$ cat src/rtl/control_sequencer.sv
// Hardwired control unit for the 32-bit datapath: one state per clock, Moore
// strobes decoded from the registered state and the instruction class in IR.
module control_sequencer (
    input  logic        Clock,
    input  logic        clear,
    input  logic [31:0] IR,
    input  logic        Stop,
    output logic        PCout,
    output logic        PCin,
    output logic        IncPC,
    output logic        MARin,
    output logic        Read,
    output logic        MDRin,
    output logic        MDRout,
    output logic        IRin,
    output logic        Yin,
    output logic        Zin,
    output logic        Zlowout,
    output logic        Zhighout,
    output logic        HIin,
    output logic        LOin,
    output logic        Gra,
    output logic        Grb,
    output logic        Grc,
    output logic        Rin,
    output logic        Rout,
    output logic        Cout,
    output logic [4:0]  alu_op,
    output logic        Run,
    output logic        illegal
);

    localparam logic [3:0] ST_RESET  = 4'd0;
    localparam logic [3:0] ST_T0     = 4'd1;
    localparam logic [3:0] ST_T1     = 4'd2;
    localparam logic [3:0] ST_T2     = 4'd3;
    localparam logic [3:0] ST_T3     = 4'd4;
    localparam logic [3:0] ST_T4     = 4'd5;
    localparam logic [3:0] ST_T5     = 4'd6;
    localparam logic [3:0] ST_T6     = 4'd7;
    localparam logic [3:0] ST_HALTED = 4'd8;

    localparam logic [2:0] CL_ALU3    = 3'd0;
    localparam logic [2:0] CL_IMM     = 3'd1;
    localparam logic [2:0] CL_MULDIV  = 3'd2;
    localparam logic [2:0] CL_UNARY   = 3'd3;
    localparam logic [2:0] CL_NOP     = 3'd4;
    localparam logic [2:0] CL_HALT    = 3'd5;
    localparam logic [2:0] CL_ILLEGAL = 3'd6;

    logic [3:0] state_r;
    logic [3:0] state_next_s;
    logic [3:0] boundary_s;
    logic [2:0] class_s;
    logic [4:0] opcode_s;
    logic       illegal_r;

    assign opcode_s   = IR[31:27];
    assign boundary_s = Stop ? ST_HALTED : ST_T0;
    assign illegal    = illegal_r;

    // Instruction class from the opcode field
    always_comb begin
        class_s = CL_ILLEGAL;
        if ((opcode_s >= 5'b00011) && (opcode_s <= 5'b01011)) begin
            class_s = CL_ALU3;
        end else if ((opcode_s >= 5'b01100) && (opcode_s <= 5'b01110)) begin
            class_s = CL_IMM;
        end else if ((opcode_s == 5'b01111) || (opcode_s == 5'b10000)) begin
            class_s = CL_MULDIV;
        end else if ((opcode_s == 5'b10001) || (opcode_s == 5'b10010)) begin
            class_s = CL_UNARY;
        end else if (opcode_s == 5'b11010) begin
            class_s = CL_NOP;
        end else if (opcode_s == 5'b11011) begin
            class_s = CL_HALT;
        end else begin
            class_s = CL_ILLEGAL;
        end
    end

    // Next-state sequencing; Stop only acts at instruction boundaries
    always_comb begin
        state_next_s = state_r;
        case (state_r)
            ST_RESET: state_next_s = boundary_s;
            ST_T0:    state_next_s = ST_T1;
            ST_T1:    state_next_s = ST_T2;
            ST_T2:    state_next_s = ST_T3;
            ST_T3: begin
                case (class_s)
                    CL_HALT:                  state_next_s = ST_HALTED;
                    CL_NOP, CL_ILLEGAL:       state_next_s = boundary_s;
                    default:                  state_next_s = ST_T4;
                endcase
            end
            ST_T4:    state_next_s = (class_s == CL_UNARY) ? boundary_s : ST_T5;
            ST_T5:    state_next_s = (class_s == CL_MULDIV) ? ST_T6 : boundary_s;
            ST_T6:    state_next_s = boundary_s;
            ST_HALTED: state_next_s = ST_HALTED;
            default:  state_next_s = ST_RESET;
        endcase
    end

    // State register and sticky illegal flag, both cleared asynchronously
    always_ff @(posedge Clock or posedge clear) begin
        if (clear) begin
            state_r   <= ST_RESET;
            illegal_r <= 1'b0;
        end else begin
            state_r <= state_next_s;
            if ((state_r == ST_T3) && (class_s == CL_ILLEGAL)) begin
                illegal_r <= 1'b1;
            end else begin
                illegal_r <= illegal_r;
            end
        end
    end

    // Moore strobe decode; anything not named for a state stays 0
    always_comb begin
        {PCout, PCin, IncPC, MARin, Read, MDRin, MDRout, IRin} = 8'b0;
        {Yin, Zin, Zlowout, Zhighout, HIin, LOin} = 6'b0;
        {Gra, Grb, Grc, Rin, Rout, Cout} = 6'b0;
        alu_op = 5'b00000;
        Run = (state_r >= ST_T0) && (state_r <= ST_T6);
        case (state_r)
            ST_T0: {PCout, MARin, IncPC, PCin} = 4'b1111;
            ST_T1: {Read, MDRin} = 2'b11;
            ST_T2: {MDRout, IRin} = 2'b11;
            ST_T3: begin
                case (class_s)
                    CL_ALU3, CL_IMM: {Grb, Rout, Yin} = 3'b111;
                    CL_MULDIV:       {Gra, Rout, Yin} = 3'b111;
                    CL_UNARY: begin
                        {Grb, Rout, Zin} = 3'b111;
                        alu_op = opcode_s;
                    end
                    default: Run = 1'b1;
                endcase
            end
            ST_T4: begin
                case (class_s)
                    CL_ALU3: begin
                        {Grc, Rout, Zin} = 3'b111;
                        alu_op = opcode_s;
                    end
                    CL_IMM: begin
                        {Cout, Zin} = 2'b11;
                        alu_op = opcode_s;
                    end
                    CL_MULDIV: begin
                        {Grb, Rout, Zin} = 3'b111;
                        alu_op = opcode_s;
                    end
                    CL_UNARY: {Zlowout, Gra, Rin} = 3'b111;
                    default:  Run = 1'b1;
                endcase
            end
            ST_T5: begin
                case (class_s)
                    CL_ALU3, CL_IMM: {Zlowout, Gra, Rin} = 3'b111;
                    CL_MULDIV:       {Zlowout, LOin} = 2'b11;
                    default:         Run = 1'b1;
                endcase
            end
            ST_T6: {Zhighout, HIin} = 2'b11;
            default: Run = 1'b0;
        endcase
    end

endmodule

$ cat config.mk
export PLATFORM = asap7
export DESIGN_NAME = control_sequencer
export DESIGN_NICKNAME = d
export VERILOG_FILES = /design/src/rtl/control_sequencer.sv
export SDC_FILE = /design/constraint.sdc
export NUM_CORES = 1
export LEC_CHECK = 0
export ABC_AREA = 1
export BUFFER_PORTS_ARGS = -buffer_cell BUFx2_ASAP7_75t_R
export CAP_MARGIN = 20
export CORE_UTILIZATION = 45
export CORNER = TC
export DETAILED_ROUTE_END_ITERATION = 10
export HOLD_SLACK_MARGIN = 5.0
export PLACE_DENSITY = 0.93
export SLEW_MARGIN = 20
export SYNTH_ARGS = -nofsm -noshare
export SYNTH_HDL_FRONTEND = slang
export SYNTH_SLANG_ARGS = --single-unit
$ cat constraint.sdc
# times in ps, capacitances in fF
create_clock -name Clock -period 535 [get_ports Clock]
set_input_delay 80.25 -clock Clock [delete_from_list [all_inputs] [get_ports Clock]]
set_output_delay 80.25 -clock Clock [all_outputs]
set_load 0.5 [all_outputs]
Word level (Yosys, flattened, before mapping)
Index checks and enable logic that the tools add are counted.

Flip-flop bits (word level): 5. Input port bits: 35. Output and inout bits: 27. Logic and storage cells: 85.

Magnitude comparators: 6. Equality and inequality tests: 20. Multiplexer cells: 40. Reduce and logical (&&, ||, !) cells: 17.

Operators with widths (count): one-hot mux 4 bit (8 select lines) (1); == test 5 bit, second input constant (5); 2-to-1 mux 1 bit (19); == test 4 x 3 -> 1 bit, second input constant (4); 2-to-1 mux 3 bit (4); 2-to-1 mux 4 bit (3); less-or-equal comparator 5 x 4 -> 1 bit, second input constant (2); 2-to-1 mux 5 bit (2); one-hot mux 1 bit (2 select lines) (5); one-hot mux 5 bit (2 select lines) (1); OR reduction 2 bit (5); == test 3 bit, second input constant (3); == test 4 x 2 -> 1 bit, second input constant (2); one-hot mux 4 bit (2 select lines) (1); OR reduction 4 bit (2); == test 3 x 2 -> 1 bit, second input constant (2); one-hot mux 1 bit (3 select lines) (2); OR reduction 3 bit (2); == test 5 x 4 -> 1 bit, second input constant (1); >= comparator 5 x 2 -> 1 bit, second input constant (1); >= comparator 5 x 4 -> 1 bit, second input constant (1); == test 4 x 1 -> 1 bit, second input constant (1); == test 4 bit, second input constant (1); >= comparator 4 x 1 -> 1 bit, second input constant (1); other kinds (7) (12).

Depth between registers and ports, before layout
Gate-level depths: netlist of run 1.

Depth after elaboration: 11. Mapped depth: 9. Depth with buffers taken out: 8.

Worst setup path after synthesis of run 1
OpenSTA, ideal clock, no wires.

Path kind: input -> output. Start point: in IR[28]. End point: out alu_op[0]. Data arrival time: 242.1 ps. Required time: 454.8 ps. Setup slack: 212.7 ps. Cell stages on the path: 8. Path through: BUFx4f > NOR2x1 > AOI21x1 > INVx3 > NAND2x2 > AO21x2 > NAND2x2 > AND2x4.

Word-level cells in the longest chain between the ends: 11. Elaborated cells between the ends (all ways): 28. Those cells by class: order compare: 4; eq/ne: 9; mux: 9; reduce/logical: 6.

RTL lines: start, declared (line 6) `input logic [31:0] IR,`; == test 5 bit (line 75) `end else if (opcode_s == 5'b11011) begin`; 2-to-1 mux 2 bit (line 75); 2-to-1 mux 2 bit (line 73) `end else if (opcode_s == 5'b11010) begin`; 2-to-1 mux 3 bit (line 71) `end else if ((opcode_s == 5'b10001) || (opcode_s == 5'b10010)) begin`; 2-to-1 mux 3 bit (line 69) `end else if ((opcode_s == 5'b01111) || (opcode_s == 5'b10000)) begin`; 2-to-1 mux 3 bit (line 67) `end else if ((opcode_s >= 5'b01100) && (opcode_s <= 5'b01110)) begin`; 2-to-1 mux 3 bit (*) (line 65) `if ((opcode_s >= 5'b00011) && (opcode_s <= 5'b01011)) begin`; == test 3 x 2 -> 1 bit, or another cell as far along (line 143) `case (class_s)`; OR reduction 3 bit (no line); 2-to-1 mux 5 bit (line 143); one-hot mux 5 bit (2 select lines) (*) (line 127) `case (state_r)`; end, declared (line 28) `output logic [4:0] alu_op,`.

Mark *: on every way between the ends. The rest lies on a longest branch, timed or not.

Worst setup path in the final report of run 1
Start point: reg state_r[2]. End point: out alu_op[1].

Word-level cells in the longest chain between the ends: 2. Elaborated cells between the ends (all ways): 3. Those cells by class: eq/ne: 2; mux: 1.

RTL lines: start, declared (line 51) `logic [3:0] state_r;`; start signal, assigned (line 111) `state_r <= state_next_s;`; == test 4 x 3 -> 1 bit (line 127); one-hot mux 5 bit (2 select lines) (*) (line 127).

Marked as above.

==> flow_summary.toml, run 1 <==
[setup_path]
crit_chain = "INVx1 -> NAND2x1 -> NOR2x1 -> INVx1 -> AO21x2 -> NAND2x2 -> AND2x4 -> BUFx2"
critical_path_class = "flip-flop to output port"
cp.arrival_ps = 296
r2r-start = "state_r[2]"
crit_path_end_kind = "output port"
worst_path_most_repeated_cell = "INVx1"
ff2ff_setup_slack_ps = 291
rr_endpoint = "state_r[2]"
crit_family = "simple AND/OR/NAND/NOR gates"
rr_worst_depth = 7
critPathBufInv = 3
cp.required_ps = 455
cp.depth = 8
critPathLaunchType = "flip-flop"
worst-path-max-fanout = 6
slowest_delay_ps = 63
critPathSlowestCell = "DFFASRHQNx1"

[die]
die_height_um = 7.33
die_x_um = 7.33
fp-row-count = 19
initial_core_util = 0.470
pin_count = 62
die_area_um2 = 53.7
core_um2 = 27.1

[clocking]
htree_levels = 1
cts_max_path_buffers = 2
cts_tree = "built"
postCtsSetupBuffers = 0
path_clk_slew_ps = 14
clk_latency_ps = 36
ctsResizeCount = 0
hold_buffers = 0
clockRootBuffer = "BUFx2"
cts_buffers = 3
cts_num_sinks = 5

[layout]
nets = 184
fin_cells = 186
final_area_um2 = 15.9
n_antenna_cell = 0
drive_above_1_share = 0.399
multi_input_area_um2 = 8.85
area_growth_pct = 24.3
ff_latch_area_um2 = 1.90
fillers = 152

[power_and_ir_drop]
power_uw = 104
ir_worst_vdd_v = 0.00350
power_density_nw_per_um2 = 6520
p_leak_nw = 13.7

[timing]
finalCriticalPeriod_ps = 377
setup_viol = 0
skew_ps = 2.54
clock.fmax_ghz = 2.66
finalCritPeriodShare = 0.704
finalHoldViolations = 0
max_slew_margin = 0.777
whs_ps = 48.0
tightest_slew_ps = 71.5
tns_ps = 0
rsz0062_at_grt = "no"
drv_slew = 0

[synthesis]
ys_seq_elements = 5
syn_area_per_cell_um2 = 0.110
synth_warnings = 1
synth_cells = 116
netlist-cell-type-count = 26
netlist_area_um2 = 12.8
yosysSeqAreaShare = 0.148

[global_route]
grt_usage = 0.0566
grt_overflow_total = 0
grt_max_degree = 7
grt_pass1_vias = 1026
grt_pass1_wl_um = 392

[routing]
num_vias = 961
first_pass_iters = 2
antenna_left = 0
drc = 0
wl_um = 222
routedWlPerCell_um = 1.19
viasPerCell = 5.17
drt-initial-drc-count = 18

[place]
gp_congestion = 0.496
dpl.hpwl_um = 207
placedCellCount = 182
dpl_cell_area_um2 = 15.5
numPortBuffers = 34

[min_path]
hold_path.class = "input port to async pin"

[flow_run]
max_cap_viol_count = 0

[run_status]
outcome = "completed"
## through the flow
step | utilization | setup slack (ps)
after detailed placement | 0.569 | 167
after global placement | 0.569 | 170
after floorplan | - | 213
after global routing | 0.585 | 147
after CTS | 0.585 | 158
final | 0.585 | 158
## how the worst max path moves through the flow
stage                from   endpoint  slack, ps
4_1_cts        state_r[2]  alu_op[1]        158
5_1_grt        state_r[0]  alu_op[1]        147
3_5_place_dp       IR[29]  alu_op[1]        167
3_3_place_gp       IR[29]  alu_op[0]        170
2_1_floorplan      IR[28]  alu_op[0]        213
6_report       state_r[2]  alu_op[1]        158
## layout make-up
cell class / instances / share of cell area
Timing Repair Buffer: 34 / 0.156
Multi-Input combinational cell: 81 / 0.557
Clock buffer: 4 / 0.0266
Sequential cell: 5 / 0.119
Tie cell: 5 / 0.0138
Tap cell: 38 / 0.0698
Inverter: 19 / 0.0569
## sequential cells by signal, indices dropped and copies added, names as in the netlist
signal / count
illegal: 1
state_r: 4
## worst reg2reg max path, stage by stage (launching register included)
cell and delay, ps:
DFFASRHQNx1 63, INVx1 22, NAND2x1 24, NOR2x1 22, INVx1 26, NOR2x1 29
NOR2x1 19, NAND3x1 21
## power by group
part           switching, mW  internal, mW  total [mW]
Combinational         0.0363        0.0273      0.0637
Clock                0.00488        0.0135      0.0184
Sequential           0.00429        0.0173      0.0215
## routing by layer
layer  routed length [um]  up-vias  global-route usage
M2                     66      491              0.0911
M6                      0        0                   0
M5                     10        0              0.0247
M4                     32       12              0.0362
M1                      -      407                   -
M3                    113       51               0.124
M7                      0        -                   0
## placed cells by master (no fill, tap or decap), drive strengths merged
master      n
AO21        2
AND2        6
NAND2      23
OAI21      11
BUF        38
OA21        3
OR3         2
XOR2        1
AOI21       7
NOR3        2
DFFASRHQN   5
NOR2       19
AND4        1
NAND3       3
XNOR2       1
TIEHI       5
INV        19
## Yosys cell counts (all sizes together)
library cell,count,area share
TIEHI,1,0.0034
DFFASRHQN,5,0.15
XOR2,1,0.013
NAND2,23,0.18
INV,19,0.071
BUF,10,0.084
AND4,1,0.0080
OA21,3,0.024
OR3,2,0.014
AO21,2,0.015
NOR2,19,0.13
XNOR2,1,0.014
NAND3,3,0.038
OAI21,11,0.10
AND2,6,0.064
NOR3,2,0.025
AOI21,7,0.064
## cells by family after synthesis
logic type,count (synthesis),synth area share
simple gates,56,0.463
compound gates,23,0.203
other cells,1,0.00342
flops,5,0.148
xor+xnor,2,0.0263
buf+inv,29,0.155
Note: power is estimated with default switching activity, not from simulation.
==> run 2: changes to the inputs <==
- CORE_UTILIZATION: 45 -> 40
- PLACE_DENSITY: 0.93 -> 0.88
- clock period: 535 -> 310 ps (I/O delays scaled with it)
==> run 2 against run 1 <==
Against the previous run: the flow now finishes with violations (negative setup slack); cell count increased by 11%; global-route usage decreased by 0.061 points; setup slack got worse by 160 ps; count of clock-buffer cells in the layout unchanged; critical path depth unchanged; sequential cell count unchanged; first-iteration DRC count decreased by 72%.
==> flow_summary.toml, run 2 (synthesis results as in run 1) <==
[timing]
setup_viol = 5
finalHoldViolations = 0
setup_slack_ps = -4.03
clock.fmax_ghz = 3.18
max_slew_margin = 0.804
drv_slew = 0
finalCriticalPeriod_ps = 314
whs_ps = 14.1
finalCritPeriodShare = 1.01
tightest_slew_ps = 62.8
skew_ps = 2.62
rsz0062_at_grt = "yes"

[layout]
nets = 202
area_growth_pct = 43.7
drive_above_1_share = 0.542
final_common_cell = "BUFx2"
largest_register_ffs = 4
n_antenna_cell = 0
fin_cells = 206
final_cell_mix = "30 x BUFx2, 20 x BUFx3, 17 x NOR2x1, 13 x NAND2x1, 11 x OAI21x1"
top_register = "state_r"

[clocking]
clk_latency_ps = 36
path_clk_slew_ps = 14
cts_buffers = 3
hold_buffers = 0
clockRootBuffer = "BUFx2"
cts_num_sinks = 5
cts_tree = "built"
cts_max_path_buffers = 2
htree_levels = 1

[setup_path]
cp.arrival_ps = 268
rr_worst_depth = 9
critPathLaunchType = "flip-flop"
cp.required_ps = 264
slowest_delay_ps = 73
crit_chain = "INVx2 -> NAND2x2 -> NOR2x1 -> INVx2 -> AO21x2 -> NAND2x2 -> AND2x4 -> BUFx6f"
crit_path_end_kind = "output port"
r2r-start = "state_r[0]"
critPathSlowestCell = "DFFASRHQNx1"
worst-path-max-fanout = 6
ff2ff_setup_slack_ps = 78
setup.worst_path.start = "state_r[0]"
rr_endpoint = "state_r[0]"
critical_path_class = "flip-flop to output port"

[routing]
num_vias = 1088
first_pass_iters = 2
wl_m4_um = 24
routedWlPerCell_um = 1.30
wl_m3_um = 149
drc = 0
dr.max_layer_used = "M5"
wl_um = 267
viasPerCell = 5.28
wl_m2_um = 83
drt-initial-drc-count = 5
antenna_left = 0

[die]
core_um2 = 30.3
fp-row-count = 20
initial_core_util = 0.421
die_height_um = 7.65
die_area_um2 = 58.5
pin_count = 62
die_x_um = 7.65

[global_route]
grt_overflow_total = 0
grt_usage = 0.0560
grt_max_degree = 7
grt_pass1_wl_um = 437
grt_pass1_vias = 1113

[power_and_ir_drop]
power_density_nw_per_um2 = 11800
ir_worst_vdd_v = 0.00730
p_leak_nw = 18.9

[min_path]
hold_path.class = "input port to async pin"

[flow_run]
max_cap_viol_count = 0

[place]
placedCellCount = 187
numPortBuffers = 34
dpl.hpwl_um = 219
gp_congestion = 0.490

[run_status]
violations = "negative setup slack"
outcome = "finished, violations left"
## run 2: how the worst max path moves through the flow
stage | end | slack [ps] | cells past startpoint
finish | alu_op[0] | -4 | 8
global route | alu_op[3] | -13 | 8
CTS | alu_op[0] | -4 | 8
detailed placement | alu_op[0] | 15 | 9
global placement | alu_op[0] | 16 | 9
floorplan | alu_op[0] | 41 | 7
## run 2: worst max-delay path, delay by kind of cell (launching register included)
kind	cells	cell delay, ps
AO/OA/AOI/OAI	1	32
AND/OR/NAND/NOR	4	74
buffers and inverters	3	49
flip-flops	1	73
## run 2: area by class of cell
class                      count  area [um2]
fill                         173        12.0
multi-input combinational     81        9.20
timing repair buffer          52        4.45
sequential                     5        1.90
tap                           40        1.17
inverter                      19        1.01
clock buffer                   4       0.423
tie                            5       0.219
## run 2: power by group
group	total [mW]	internal [mW]	switching, mW
Sequential	0.0366	0.0298	0.00687
Combinational	0.149	0.0710	0.0774
Clock	0.0318	0.0233	0.00849
Total	0.217	0.124	0.0928
## run 2: repair_timing
| item | CTS | global route |
|---|---|---|
| gates resized for setup | 20 | 5 |
| pin swaps | 10 | 5 |
| setup endpoints to repair | 10 | 10 |
| setup buffers | 9 | 6 |
## run 2: per-layer routing
layer / vias up / GRT usage
M1: 443 / -
M2: 579 / 0.0922
M3: 52 / 0.131
M4: 14 / 0.0254
M5: 0 / 0.0209
M6: 0 / 0
M7: - / 0
## run 2: stage by stage
step / instance area, um2 / total power, mW / setup TNS (ps) / util / worst slack (ps)
CTS: 17.7 / 0.206 / -19.6 / 0.584 / -4.22
floorplan: 12.9 / 0.128 / 0 / - / 40.5
finish: 18.4 / 0.217 / -18.7 / 0.605 / -4.03
detailed placement: 15.8 / 0.151 / 0 / 0.520 / 14.9
global placement: 15.8 / 0.148 / 0 / 0.520 / 16.1
global route: 18.4 / 0.225 / -82.4 / 0.605 / -12.9
==> run 3: changes to the inputs <==
- CTS_CLUSTER_DIAMETER: not set -> 40
- GPL_TIMING_DRIVEN: not set -> 0
==> run 3 against run 2 <==
Against the previous run: design area grew 3.2%; core utilization up 1.9 points; wire length rose by 6.4%; combinational power rose by 6%; non-clock buffer count increased by 6; critical path type unchanged; setup slack worse by 2.1 ps; die area unchanged; the run still ends with negative setup slack unresolved.
==> flow_summary.toml, run 3 (synthesis results as in run 1) <==
[clocking]
clk_latency_ps = 35
path_clk_slew_ps = 12
clockRootBuffer = "BUFx2"
cts_buffers = 3
cts_tree = "built"
htree_levels = 1
cts_num_sinks = 5
cts_max_path_buffers = 2

[setup_path]
slowest_delay_ps = 67
r2r-start = "state_r[0]"
critPathLaunchType = "flip-flop"
rr_endpoint = "state_r[0]"
rr_worst_depth = 9
ff2ff_setup_slack_ps = 62
crit_path_end_kind = "output port"
critical_path_class = "flip-flop to output port"
critPathSlowestCell = "DFFASRHQNx1"
cp.arrival_ps = 270
crit_chain = "INVx1 -> NAND2x1 -> NOR2x2 -> INVx2 -> AO21x2 -> NAND2x2 -> AND2x4 -> BUFx6f"
cp.required_ps = 264
worst-path-max-fanout = 6

[power_and_ir_drop]
ir_worst_vdd_v = 0.00852
power_density_nw_per_um2 = 11400
p_leak_nw = 19.6

[timing]
setup_slack_ps = -6.12
finalHoldViolations = 0
max_slew_margin = 0.792
drv_slew = 0
setup_viol = 5
rsz0062_at_grt = "yes"
tightest_slew_ps = 66.6
finalCriticalPeriod_ps = 316
skew_ps = 1.36
clock.fmax_ghz = 3.16
whs_ps = 16.7
finalCritPeriodShare = 1.02

[routing]
first_pass_iters = 2
viasPerCell = 5.11
wl_um = 284
antenna_left = 0
num_vias = 1084
drc = 0
drt-initial-drc-count = 10
routedWlPerCell_um = 1.34

[global_route]
grt_pass1_vias = 1098
grt_overflow_total = 0
grt_max_degree = 7
grt_usage = 0.0597
grt_pass1_wl_um = 466

[layout]
n_antenna_cell = 0
nets = 208
final_cell_mix = "35 x BUFx2, 18 x BUFx3, 15 x NAND2x1, 15 x NOR2x1"
fin_cells = 212
final_common_cell = "BUFx2"
drive_above_1_share = 0.541
area_growth_pct = 48.3
top_register = "state_r"
largest_register_ffs = 4
final_core_util = 0.625

[place]
dp_slack_ps = 8.53
numPortBuffers = 30
gp_congestion = 0.483
dpl.hpwl_um = 222
placedCellCount = 190

[die]
core_um2 = 30.3
die_x_um = 7.65
fp-row-count = 20
initial_core_util = 0.421
pin_count = 62
die_area_um2 = 58.5
die_height_um = 7.65

[run_status]
outcome = "finished, violations left"
violations = "negative setup slack"

[flow_run]
max_cap_viol_count = 0

[min_path]
hold_path.class = "input port to async pin"
run 3: cell types whose count changed in the layout (fill, tap and decap cells not counted), moves of 2 or more:
cell     previous run  this run
BUFx2              30        35
NAND2x1            13        15
BUFx3              20        18
NAND2x2            10         8
BUFx4f              0         2
INVx2              10         7
INVx1               8        11
NOR2x1             17        15
NOR2x2              2         4
run 3: worst max-delay path: cells and delay by family, from the launching register on:
kind | cells | cell delay [ps]
and+or+nand+nor | 4 | 82
DFF | 1 | 67
buffers and inverters | 3 | 51
AOI/OAI and AO/OA | 1 | 31
run 3: what timing repair did:
item / 4_1_cts / 5_1_grt
gates resized for setup: 16 / 4
setup endpoints to repair: 10 / 10
pin swaps: 8 / 6
setup buffers: 10 / 8
hold buffers: 0 / 0
run 3: layer usage:
layer	wire (um)	global-route usage	vias up	part of all wire
M3	162	0.137	55	0.57
M6	0	0	0	0
M1	-	-	454	-
M4	27	0.0325	12	0.095
M2	84	0.0999	563	0.30
M7	0	0	-	0
M5	9	0.0188	0	0.032
run 3: area by class of cell:
| type | instances | area [um2] |
|---|---|---|
| repair buffers | 48 | 4.13 |
| multi-input cells | 81 | 9.20 |
| clock buffers | 4 | 0.292 |
| flip-flops and latches | 5 | 1.90 |
| well taps | 40 | 1.17 |
| tie cells | 5 | 0.219 |
| fillers | 181 | 11.4 |
| plain buffers | 10 | 1.08 |
| inverters | 19 | 0.962 |
run 3: metrics by stage:
step                      cell area, um2  TNS, ps  total power [mW]
after floorplan                     12.9        0             0.128
after global placement              16.3        0             0.155
after detailed placement            16.3        0             0.158
after CTS                           18.1    -28.7             0.199
after global routing                18.9    -75.3             0.225
final                               18.9    -26.5             0.215
run 3: worst max-delay path by stage:
stage,start,endpoint,slack (ps),cells past startpoint
after global routing,state_r[0],alu_op[0],-14,8
after CTS,state_r[0],alu_op[0],-6,8
final,state_r[0],alu_op[0],-6,8
after floorplan,state_r[2],alu_op[0],41,7
after global placement,state_r[2],alu_op[0],12,8
after detailed placement,state_r[2],alu_op[0],9,8
run 3: where the power goes:
group / total [mW] / internal [mW] / switching (mW)
sequential: 0.0370 / 0.0298 / 0.00717
combinational: 0.158 / 0.0783 / 0.0796
clock: 0.0203 / 0.0129 / 0.00739
total: 0.215 / 0.121 / 0.0941
